**src/rtl/piston_controller.sv**
```systemverilog
// rtl/piston_controller.sv - converts a requested pressure into a target wall border and slews the border to it.
// Optional build macro PISTON_SNAP_EN: border jumps straight to the target instead of slewing.
module piston_controller #(
  parameter int          STEP_DIV     = 4,
  parameter logic [7:0]  RESET_BORDER = 8'd125
) (
  input  logic       clk,
  input  logic       clearn,
  input  logic       enable,
  input  logic       load,
  input  logic [6:0] target_q,
  input  logic [2:0] temp,
  input  logic [2:0] num_moles,
  output logic [7:0] border,
  output logic [2:0] vol_level,
  output logic       busy,
  output logic       done
);

  localparam int CW = (STEP_DIV > 1) ? $clog2(STEP_DIV) : 1;
`ifndef PISTON_SNAP_EN
  localparam logic [CW-1:0] LAST = CW'(STEP_DIV - 1);
`endif

  typedef enum logic [1:0] {IDLE, CALC, MOVE, HOLD} state_t;

  state_t        state, state_nx;
  logic [6:0]    rem, rem_nx;
  logic [4:0]    quo, quo_nx;
  logic [2:0]    temp_q, temp_nx;
  logic [2:0]    moles_q, moles_nx;
  logic [7:0]    tgt, tgt_nx;
  logic [7:0]    border_nx;
  logic [CW-1:0] step_cnt, cnt_nx;
  logic          done_nx;
  logic          busy_nx;

  // Quotient of the divide-by-5 loop minus the latched loads gives the volume level.
  logic signed [5:0] need;
  logic [2:0]        vol_calc;
  logic [7:0]        tgt_calc;

  assign need = $signed({1'b0, quo}) - $signed({3'b000, temp_q}) - $signed({3'b000, moles_q});

  always_comb begin
    vol_calc = 3'd1;
    if (need > 6'sd5)
      vol_calc = 3'd5;
    else if (need > 6'sd1)
      vol_calc = need[2:0];
  end

  always_comb begin
    tgt_calc = 8'd25;
    case (vol_calc)
      3'd2:    tgt_calc = 8'd75;
      3'd3:    tgt_calc = 8'd125;
      3'd4:    tgt_calc = 8'd175;
      3'd5:    tgt_calc = 8'd225;
      default: tgt_calc = 8'd25;
    endcase
  end

  always_comb begin
    state_nx  = state;
    rem_nx    = rem;
    quo_nx    = quo;
    temp_nx   = temp_q;
    moles_nx  = moles_q;
    tgt_nx    = tgt;
    border_nx = border;
    cnt_nx    = step_cnt;
    done_nx   = 1'b0;
    // A load always wins: it abandons any calculation or move in flight.
    if (load) begin
      rem_nx   = target_q;
      quo_nx   = 5'd0;
      temp_nx  = temp;
      moles_nx = num_moles;
      state_nx = CALC;
    end else begin
      case (state)
        CALC: begin
          if (rem >= 7'd5) begin
            rem_nx = rem - 7'd5;
            quo_nx = quo + 5'd1;
          end else begin
            tgt_nx = tgt_calc;
            if (border == tgt_calc) begin
              state_nx = HOLD;
              done_nx  = 1'b1;
            end else begin
              state_nx = MOVE;
              cnt_nx   = '0;
            end
          end
        end
        MOVE: begin
          if (enable) begin
`ifdef PISTON_SNAP_EN
            border_nx = tgt;
            state_nx  = HOLD;
            done_nx   = 1'b1;
`else
            if (step_cnt == LAST) begin
              cnt_nx    = '0;
              border_nx = (border < tgt) ? border + 8'd1 : border - 8'd1;
              if (border_nx == tgt) begin
                state_nx = HOLD;
                done_nx  = 1'b1;
              end
            end else begin
              cnt_nx = step_cnt + 1'b1;
            end
`endif
          end
        end
        default: ;
      endcase
    end
    busy_nx = (state_nx == CALC) || (state_nx == MOVE);
  end

  always_ff @(posedge clk or negedge clearn) begin
    if (!clearn) begin
      state    <= IDLE;
      rem      <= '0;
      quo      <= '0;
      temp_q   <= '0;
      moles_q  <= '0;
      tgt      <= RESET_BORDER;
      border   <= RESET_BORDER;
      step_cnt <= '0;
      done     <= 1'b0;
      busy     <= 1'b0;
    end else begin
      state    <= state_nx;
      rem      <= rem_nx;
      quo      <= quo_nx;
      temp_q   <= temp_nx;
      moles_q  <= moles_nx;
      tgt      <= tgt_nx;
      border   <= border_nx;
      step_cnt <= cnt_nx;
      done     <= done_nx;
      busy     <= busy_nx;
    end
  end

  always_comb begin
    if (border < 8'd50)       vol_level = 3'd1;
    else if (border < 8'd100) vol_level = 3'd2;
    else if (border < 8'd150) vol_level = 3'd3;
    else if (border < 8'd200) vol_level = 3'd4;
    else                      vol_level = 3'd5;
  end

endmodule

```
**config.mk**
```make
export PLATFORM = ihp-sg13g2
export DESIGN_NAME = piston_controller
export DESIGN_NICKNAME = d
export VERILOG_FILES = /design/src/rtl/piston_controller.sv
export SDC_FILE = /design/constraint.sdc
export NUM_CORES = 1
export LEC_CHECK = 0
export ABC_AREA = 1
export BUFFER_PORTS_ARGS = -buffer_cell sg13g2_buf_2
export CORE_ASPECT_RATIO = 0.9
export CORE_UTILIZATION = 40
export CTS_BUF_LIST = sg13g2_buf_16
export DETAILED_ROUTE_END_ITERATION = 16
export SYNTH_ARGS = -nofsm -noshare
export SYNTH_HDL_FRONTEND = slang
export SYNTH_SLANG_ARGS = --single-unit
```
**constraint.sdc**
```tcl
create_clock -name clk -period 2.2 [get_ports clk]
set_input_delay 0.44 -clock clk [delete_from_list [all_inputs] [get_ports clk]]
set_output_delay 0.44 -clock clk [all_outputs]
set_load 0.005 [all_outputs]
```
==> qor.csv, run 1 <==
metric,value,unit
status,"finished, final reports clean",
synth_ff_type,dfrbpq_1,
path_common_cell,nand2_2,
yosysUniqueCellTypes,25,
coreArea,11700,um2
syn_inst,378,
setup_tns,0,ns
crit_family,simple AND/OR/NAND/NOR gates,
grt_pass1_vias,2688,
synthMuxAreaShare,0.0227,
p_seq_frac,0.392,
antenna_cells,0,
fmax,482,MHz
hold_class,reg2reg,
crit_chain,xnor2_1 -> xnor2_1 -> nor2_1 -> o21ai_1 -> nand2_2 -> nand3_1 -> nand2_2 -> nor2_2 -> nand3_1 -> nand2_2 -> buf_1 -> nand3_1 -> nand2_2 -> nor2_2 -> nand2_2 -> nor2_2 -> inv_1 -> nand3_1 -> o21ai_1,
drt-vias-per-instance,5.70,
path_buf_inv,2,
dp_hpwl,7470,um
die_y,139,um
cts_inserted_buffers,9,
grt_use_total,0.0656,
clock_latency,0.16,ns
io_pins,30,
die-area,20900,um2
clockBufferDepth,2,
fin_ws,0.126,ns
finalHoldViolations,0,
period_needed,2.07,ns
drive_gt1_frac,0.182,
ir_worst_vdd,5550,uV
critPathMaxStageDelay,0.19,ns
cts.sinks,39,
p_leak,388,nW
worst_slew_pin_slew,0.371,ns
die_w,150,um
root_buffer,buf_16,
drt_iter0_drc,130,
clk_pin_slew_worst_paths,0.02,ns
critPathLaunch,temp_q[2],
end_kind,register,
avgSynthCellArea,12.7,um2
crit_type,reg2reg,
rrSetupSlack,0.13,ns
yosysSeqAreaShare,0.399,
slew_headroom,0.852,
grt_pass1_wl,15600,um
clkPwrFrac,0.264,
tritoncts,done,
post_dp_cell_area,5360,um2
grt_start_max_net_pins,9,
slew_viol_final,0,
syn_area,4790,um2
taps,0,
finalInstanceArea,5940,um2
p_per_area,534,nW/um2
drv_fanout,0,
arrival,2.10,ns
nNetsFinal,485,
slowest_stage,dfrbpq_2,
syn2layout_area_growth,24.0,%
rr_startpoint,temp_q[2],
p_sw_frac,0.304,
worst_clock_skew,0.00266,ns
pre_cts_slack,0.0300,ns
worst_r2r_path_depth,19,
utilization,0.508,
path_depth,19,
remaining_drc_errors,0,
io_buffers,29,
cts_hold_buffers,0,
vias,2663,
htreeDepth,3,
antenna_left,0,
max_cap_viol_count,0,
drt_first_pass_iters,4,
startpoint_type,register,
syn_nets,395,
setup_viol,0,
power_frac_comb,0.344,
critical_path_required,2.22,ns
cp_max_fo,6,
n_fill_cell,715,
synth_comb_area_leader,simple AND/OR/NAND/NOR gates,
rows,27,
synth-compound-area-share,0.107,
synthSimpleGateAreaFrac,0.349,
antenna_found_initial,0,
wl_per_cell,20.7,um
timing.final.crit_share,0.943,
power_switching,0.000963,W
synth-xor-area-share,0.0575,
r2r_end,step_cnt[1],
internal_power,0.00221,W
synth-seq-cells,39,
rsz0062_at_grt,yes,
endpoint,step_cnt[1],
globalplace.congestion,0.482,
wl,9660,um
start_util,0.409,
overflow,0,
yosys_warnings,1,
power by group through the flow:
stage          Combinational [W]  Sequential, W  Clock (W)
3_5_place_dp             0.00100        0.00125          0
2_1_floorplan           0.000723        0.00123          0
3_3_place_gp            0.000992        0.00124          0
6_report                 0.00109        0.00124   0.000838
5_1_grt                  0.00123        0.00126   0.000883
4_1_cts                  0.00101        0.00124   0.000850
how the worst min path moves through the flow:
stage	startpoint	to	slack (ns)	cells after the start
global placement	rem[2]	rem[2]	0.28	2
CTS	rem[2]	rem[2]	0.29	2
finish	rem[2]	rem[2]	0.29	2
floorplan	rem[2]	rem[2]	0.27	2
detailed placement	rem[2]	rem[2]	0.28	2
global route	rem[2]	rem[2]	0.31	2
cell usage in the layout (no fill, tap or decap), drive strengths merged, types with 3 or more instances in the layout:
| cell | synthesis | layout |
|---|---|---|
| nand4 | 3 | 3 |
| a22oi | 6 | 6 |
| a21oi | 27 | 27 |
| nor2 | 50 | 50 |
| o21ai | 20 | 20 |
| mux2 | 6 | 6 |
| xnor2 | 16 | 16 |
| inv | 50 | 51 |
| nor2b | 8 | 8 |
| nand3 | 31 | 31 |
| dfrbpq | 39 | 39 |
| nand2b | 9 | 9 |
| xor2 | 3 | 3 |
| buf | 5 | 93 |
| nor3 | 10 | 10 |
| nand2 | 90 | 90 |
state kept, by name (all words and copies together) (netlist names):
register	count
border	8
rem	7
tgt	7
quo	5
moles_q	3
temp_q	3
state	2
step_cnt	2
busy	1
done	1
worst reg2reg max path, stage delays in order, from the launching register on:
cell      delay (ns)
dfrbpq_2        0.19
xnor2_1         0.11
xnor2_1         0.13
nor2_1          0.07
o21ai_1         0.17
nand2_2         0.09
nand3_1         0.07
nand2_2         0.07
nor2_2          0.08
nand3_1         0.16
nand2_2         0.11
buf_1           0.11
nand3_1         0.10
nand2_2         0.06
nor2_2          0.04
nand2_2         0.03
nor2_2          0.04
inv_1           0.03
nand3_1         0.14
o21ai_1         0.14
area by class of cell:
class	instances	area [um2]	area share
Sequential cell	39	1920	0.322
Clock buffer	9	408	0.0687
Timing Repair Buffer	84	666	0.112
Clock inverter	1	5.44	0.000916
Inverter	50	276	0.0464
Multi-Input combinational cell	284	2670	0.449
cells in the mapped netlist, types with 8 or more instances:
| cell | number | share of area |
|---|---|---|
| nor2b_1 | 8 | 0.015 |
| inv_1 | 48 | 0.055 |
| nand2b_1 | 9 | 0.017 |
| nand3_1 | 31 | 0.059 |
| nor3_1 | 10 | 0.019 |
| nor2_1 | 46 | 0.070 |
| o21ai_1 | 20 | 0.038 |
| nand2_2 | 11 | 0.025 |
| a21oi_1 | 26 | 0.049 |
| nand2_1 | 79 | 0.12 |
| xnor2_1 | 16 | 0.048 |
| dfrbpq_1 | 39 | 0.40 |
through the flow:
stage | std cells | total power (W) | hold WS (ns)
2_1_floorplan | 378 | 0.00195 | 0.268
3_3_place_gp | 449 | 0.00224 | 0.282
3_5_place_dp | 449 | 0.00225 | 0.284
4_1_cts | 459 | 0.00311 | 0.291
5_1_grt | 467 | 0.00338 | 0.314
6_report | 467 | 0.00317 | 0.287
cells by family after synthesis:
group / after synthesis
buf+inv: 55
compound gates: 54
flops: 39
simple gates: 205
xor+xnor: 19
mux: 6
layer usage:
| layer | GRT usage | up-vias | wire length, um | part of all wire |
|---|---|---|---|---|
| Metal4 | 0.000641 | 2 | 218 | 0.023 |
| Metal5 | 0 | - | 2 | 0.00021 |
| Metal1 | - | 1431 | - | - |
| Metal2 | 0.157 | 1189 | 4930 | 0.51 |
| Metal3 | 0.109 | 41 | 4510 | 0.47 |
what timing repair did:
| action | CTS | global route |
|---|---|---|
| setup buffers | 0 | 8 |
| endpoints found under the hold margin | 0 | 0 |
| gates resized for setup | 0 | 28 |
| endpoints found under the setup margin | 0 | 5 |
Note: power is estimated with default switching activity, not from simulation.
==> inputs of run 2 (changes only) <==
- PLACE_DENSITY: not set -> 0.66
==> run 2 against run 1 <==
Global-route usage down 0.18 points. Fmax down 1.5%. Die area unchanged. Combinational power up 4%. First-iteration DRC count up 22%. Via count up 0.71%. Cell count up 3.0%. Power up 0.91%. Register-to-register slack worse by 0.03 ns. Critical path depth unchanged. Utilization up 0.98 points. Critical path type unchanged. Largest power group unchanged.
==> qor.csv, run 2 (synthesis results as in run 1) <==
metric,value,unit,change
timing.final.crit_share,0.958,,+0.0147
remaining_drc_errors,0,,unchanged
finalHoldViolations,0,,unchanged
clk_pin_slew_worst_paths,0.02,ns,about the same
fmax,475,MHz,-1.5%
slowest_stage,dfrbpq_2,,
start_util,0.409,,unchanged
wl_metal4,442,um,+100%
p_per_area,529,nW/um2,-0.99%
path_buf_inv,1,,-1
tritoncts,done,,
arrival,2.13,ns,+0.03 ns
hold_class,reg2reg,,
antenna_left,0,,unchanged
die_y,139,um,unchanged
grt_start_max_net_pins,9,,unchanged
power,0.00320,W,+0.91%
cts_hold_buffers,0,,unchanged
period_needed,2.11,ns,+0.0323 ns
io_buffers,29,,unchanged
cp_max_fo,7,,+1
root_buffer,buf_16,,
worst_clock_skew,0.000963,ns,-0.00170 ns
rr_startpoint,temp_q[2],,
critPathMaxStageDelay,0.19,ns,about the same
antenna_cells,0,,unchanged
wirelength_metal2,4920,um,-0.16%
die_w,150,um,unchanged
drt_first_pass_iters,4,,unchanged
final_cell_mix,"buf_1, nand2_1, inv_1",,
slew_viol_final,0,,unchanged
syn2layout_area_growth,26.3,%,
finalInstanceArea,6060,um2,+1.9%
crit_chain,xnor2_1 -> xnor2_1 -> nor2_2 -> o21ai_1 -> xnor2_1 -> nand2_2 -> nor2_2 -> nand3_1 -> nand2_2 -> nand2_2 -> nand2_2 -> nand2_2 -> nand2_2 -> nand2_2 -> nand2_2 -> nor2_2 -> inv_1 -> nand3_1 -> o21ai_1,,
coreArea,11700,um2,unchanged
p_leak,383,nW,-1.2%
wl_metal3,4460,um,-1.2%
drt_iter0_drc,158,,+22%
drive_gt1_frac,0.183,,+0.000939
setup_viol,0,,unchanged
drv_fanout,0,,unchanged
top_register,border,,
stdcell_count,481,,+3.0%
overflow,0,,unchanged
top_regs,"border x8, rem x7, tgt x7",,
cts_inserted_buffers,9,,unchanged
rows,27,,unchanged
ir_worst_vdd,5700,uV,+2.8%
wl,9820,um,+1.7%
post_dp_cell_area,5410,um2,+0.81%
worst_slew_pin_slew,0.370,ns,-0.000252 ns
slew_headroom,0.852,,about the same
crit_family,simple AND/OR/NAND/NOR gates,,
cts.sinks,39,,unchanged
die-area,20900,um2,unchanged
critical_path_required,2.22,ns,about the same
layout_commonest_cell,buf_1,,
vias,2682,,+0.71%
utilization,0.517,,+0.00976
status,"finished, final reports clean",,
htreeDepth,3,,unchanged
io_pins,30,,unchanged
rsz0062_at_grt,yes,,
clockBufferDepth,2,,unchanged
wl_per_cell,20.4,um,-1.3%
antenna_found_initial,0,,unchanged
nNetsFinal,499,,+2.9%
globalplace.congestion,0.475,,-1.5%
drt-vias-per-instance,5.58,,-2.2%
clock_latency,0.16,ns,about the same
largest_reg_flops,8,,unchanged
startpoint_type,register,,
grt_pass1_wl,15400,um,-1.7%
crit_type,reg2reg,,
dp_hpwl,7460,um,-0.20%
taps,0,,unchanged
dp.cells,455,,+1.3%
critPathLaunch,temp_q[2],,
hold_start,rem[2],,
path_common_cell,nand2_2,,
grt_pass1_vias,2628,,-2.2%
max_cap_viol_count,0,,unchanged
grt_use_total,0.0639,,-0.00177
end_kind,register,,
whs,0.291,ns,+0.00460 ns
==> run 2: final cells by class <==
cell class,instances,area (um2)
fill,710,5650
multi-input combinational,284,2680
sequential,39,1920
timing repair buffer,98,767
clock buffer,9,408
inverter,50,276
clock inverter,1,5.44
==> run 2: final timing paths <==
kind,to,slack (ns),depth (start not counted)
min reg2reg,rem[2],0.29,2
max reg2reg,step_cnt[1],0.09,19
min,rem[2],0.29,2
max in group asynchronous,moles_q[2],1.14,3
min in group asynchronous,step_cnt[1],0.52,1
max,step_cnt[1],0.09,19
==> run 2: per-layer routing <==
| layer | vias to the layer above | track usage | share of wire |
|---|---|---|---|
| Metal5 | - | 0 | 0 |
| Metal4 | 0 | 0 | 0.045 |
| Metal3 | 58 | 0.110 | 0.45 |
| Metal2 | 1168 | 0.149 | 0.50 |
| Metal1 | 1456 | - | - |
==> run 2: metrics by stage <==
step	TNS [ns]	setup slack (ns)
floorplan	0	0.385
global placement	0	0.132
detailed placement	0	0.0739
CTS	0	0.0589
global route	-0.228	-0.100
finish	0	0.0933
==> run 2: worst min-delay path: stages, from the launching register on <==
cell and delay, ns:
dfrbpq_1 0.17, nand2_1 0.04, o21ai_1 0.04
==> run 2: power by group <==
part | switching (W) | internal [W]
Combinational | 0.000650 | 0.000483
Sequential | 0.0000843 | 0.00116
Clock | 0.000230 | 0.000594
==> run 2: repair_timing <==
item	in CTS	in global routing
endpoints found under the setup margin	0	5
setup buffers	0	16
gates resized for setup	0	31
==> inputs of run 3 (changes only) <==
- CORE_UTILIZATION: 40 -> 30
- PLACE_DENSITY: 0.66 -> not set
- PLACE_DENSITY_LB_ADDON: not set -> 0.12
- REMOVE_ABC_BUFFERS: not set -> 1
==> run 3 against run 2 <==
Sequential cell count unchanged. Count of clock-buffer cells in the layout unchanged. Utilization is 14 points lower. Routed wire length up 0.24%. Worst hold slack improved by 0.0017 ns. Cell area decreased by 3.3%. Via count decreased by 5.9%. Die area is 25% higher. Clock power up 1%. Fmax is 4.3% higher. Combinational power is 5% lower. Critical path type unchanged. Largest cell class unchanged.
==> qor.csv, run 3 (synthesis results as in run 1) <==
metric,value,unit,change
layout_commonest_cell,nand2_1,,
taps,0,,unchanged
dp_hpwl,7630,um,+2.3%
clk_pin_slew_worst_paths,0.02,ns,about the same
drv_fanout,0,,unchanged
grt_pass1_wl,16200,um,+5.4%
end_kind,register,,
grt_pass1_vias,2699,,+2.7%
internal_power,0.00221,W,-1.4%
cp_max_fo,4,,-3
timing.final.crit_share,0.918,,-0.0395
die-area,26100,um2,+25%
antenna_cells,0,,unchanged
hold_class,reg2reg,,
root_buffer,buf_16,,
slowest_stage,dfrbpq_2,,
p_seq_frac,0.397,,+0.008
top_regs,"border x8, rem x7, tgt x7",,
power_frac_comb,0.338,,-0.016
grt_start_max_net_pins,9,,unchanged
worst_slew_pin_slew,0.318,ns,-0.0525 ns
remaining_drc_errors,0,,unchanged
largest_reg_flops,8,,unchanged
globalplace.congestion,0.467,,-1.7%
top_register,border,,
io_buffers,29,,unchanged
critPathMaxStageDelay,0.19,ns,about the same
critical_path_required,2.23,ns,about the same
power,0.00315,W,-1.6%
overflow,0,,unchanged
p_sw_frac,0.300,,-0.00131
worst_clock_skew,0.00649,ns,+0.00553 ns
htreeDepth,3,,unchanged
cts_inserted_buffers,9,,unchanged
drive_gt1_frac,0.200,,+0.0166
pre_cts_slack,-0.146,ns,-0.220 ns
finalInstanceArea,5860,um2,-3.3%
syn2layout_area_growth,22.1,%,
start_util,0.308,,-0.102
tritoncts,done,,
rsz0062_at_grt,yes,,
clockBufferDepth,2,,unchanged
rr_startpoint,temp_q[2],,
wl,9840,um,+0.24%
setup_viol,0,,unchanged
rrSetupSlack,0.18,ns,+0.09 ns
drt_first_pass_iters,4,,unchanged
ir_worst_vdd,4740,uV,-17%
die_y,155,um,+12%
grt_use_total,0.0548,,-0.00903
p_per_area,538,nW/um2,+1.8%
antenna_left,0,,unchanged
max_cap_viol_count,0,,unchanged
status,"finished, final reports clean",,
coreArea,15600,um2,+33%
arrival,2.05,ns,-0.08 ns
finalHoldViolations,0,,unchanged
antenna_found_initial,0,,unchanged
final_cell_mix,"nand2_1, inv_1, nor2_1",,
io_pins,30,,unchanged
endpoint,step_cnt[1],,
startpoint_type,register,,
slew_viol_final,0,,unchanged
die_w,168,um,+12%
crit_type,reg2reg,,
whs,0.293,ns,+0.00170 ns
r2r_end,step_cnt[1],,
clock_latency,0.16,ns,about the same
critPathLaunch,temp_q[2],,
slew_headroom,0.873,,+0.0209
worst_r2r_path_depth,18,,-1
fin_ws,0.180,ns,+0.0869 ns
nNetsFinal,469,,-6.0%
drt_iter0_drc,94,,-41%
cts.sinks,39,,unchanged
rows,31,,+15%
crit_chain,xnor2_1 -> xnor2_1 -> nor2_2 -> o21ai_1 -> xnor2_1 -> nand2_2 -> nor2_2 -> nand3_1 -> buf_2 -> inv_2 -> nand4_1 -> nand2_1 -> nand2_2 -> nand3_1 -> nor2_2 -> inv_1 -> nand3_1 -> o21ai_1,,
p_leak,629,nW,+64%
clkPwrFrac,0.265,,+0.007
post_dp_cell_area,5190,um2,-4.1%
cts_hold_buffers,0,,unchanged
drt-vias-per-instance,5.60,,+0.41%
period_needed,2.02,ns,-0.0869 ns
vias,2525,,-5.9%
wl_per_cell,21.8,um,+6.9%
fmax,495,MHz,+4.3%
power_switching,0.000945,W,-2.0%
## run 3: changes by cell type in the layout (fill, tap and decap cells not counted), sizes merged
cell	previous run	this run
buf	107	77
## run 3: what timing repair did
| item | in CTS | in global routing |
|---|---|---|
| resized for setup | 2 | 32 |
| pin swaps | 3 | 15 |
| endpoints found under the setup margin | 3 | 5 |
| setup buffers | 4 | 12 |
| hold endpoints to repair | 0 | 0 |
## run 3: layer usage
| layer | wire [um] | track usage | part of all wire |
|---|---|---|---|
| Metal4 | 105 | 0 | 0.011 |
| Metal5 | 0 | 0 | 0 |
| Metal3 | 4840 | 0.0996 | 0.49 |
| Metal2 | 4900 | 0.122 | 0.50 |
## run 3: final cells by class
cell class                 instances  area, um2
clock buffer                       9        408
sequential                        39       1920
inverter                          50        285
multi-input combinational        284       2670
clock inverter                     1       5.44
fill                            1052       9730
timing repair buffer              68        568
## run 3: worst max-delay path: cells and delay by family, from the launching register on
kind	cells	cell delay, ns
compound gates	2	0.29
xor+xnor	3	0.40
buf+inv	3	0.16
flops	1	0.19
simple gates	10	0.83
## run 3: worst min-delay path by stage
stage	from	to	slack [ns]	depth (start not counted)
after global routing	rem[6]	rem[6]	0.32	2
after floorplan	rem[2]	rem[2]	0.27	2
after global placement	rem[6]	rem[6]	0.29	2
after CTS	rem[2]	rem[2]	0.30	2
after detailed placement	rem[2]	rem[2]	0.29	2
final	rem[2]	rem[2]	0.29	2
## run 3: power groups by stage
stage	Combinational (W)	Clock [W]	Sequential [W]
5_1_grt	0.00121	0.000879	0.00127
3_3_place_gp	0.000917	0	0.00125
4_1_cts	0.000944	0.000851	0.00125
2_1_floorplan	0.000718	0	0.00123
3_5_place_dp	0.000915	0	0.00126
6_report	0.00107	0.000835	0.00125
## run 3: metrics by stage
stage	TNS [ns]	util	cells
2_1_floorplan	0	-	373
3_3_place_gp	-0.424	0.333	425
3_5_place_dp	-0.357	0.333	425
4_1_cts	0	0.362	439
5_1_grt	-0.0870	0.376	451
6_report	0	0.376	451
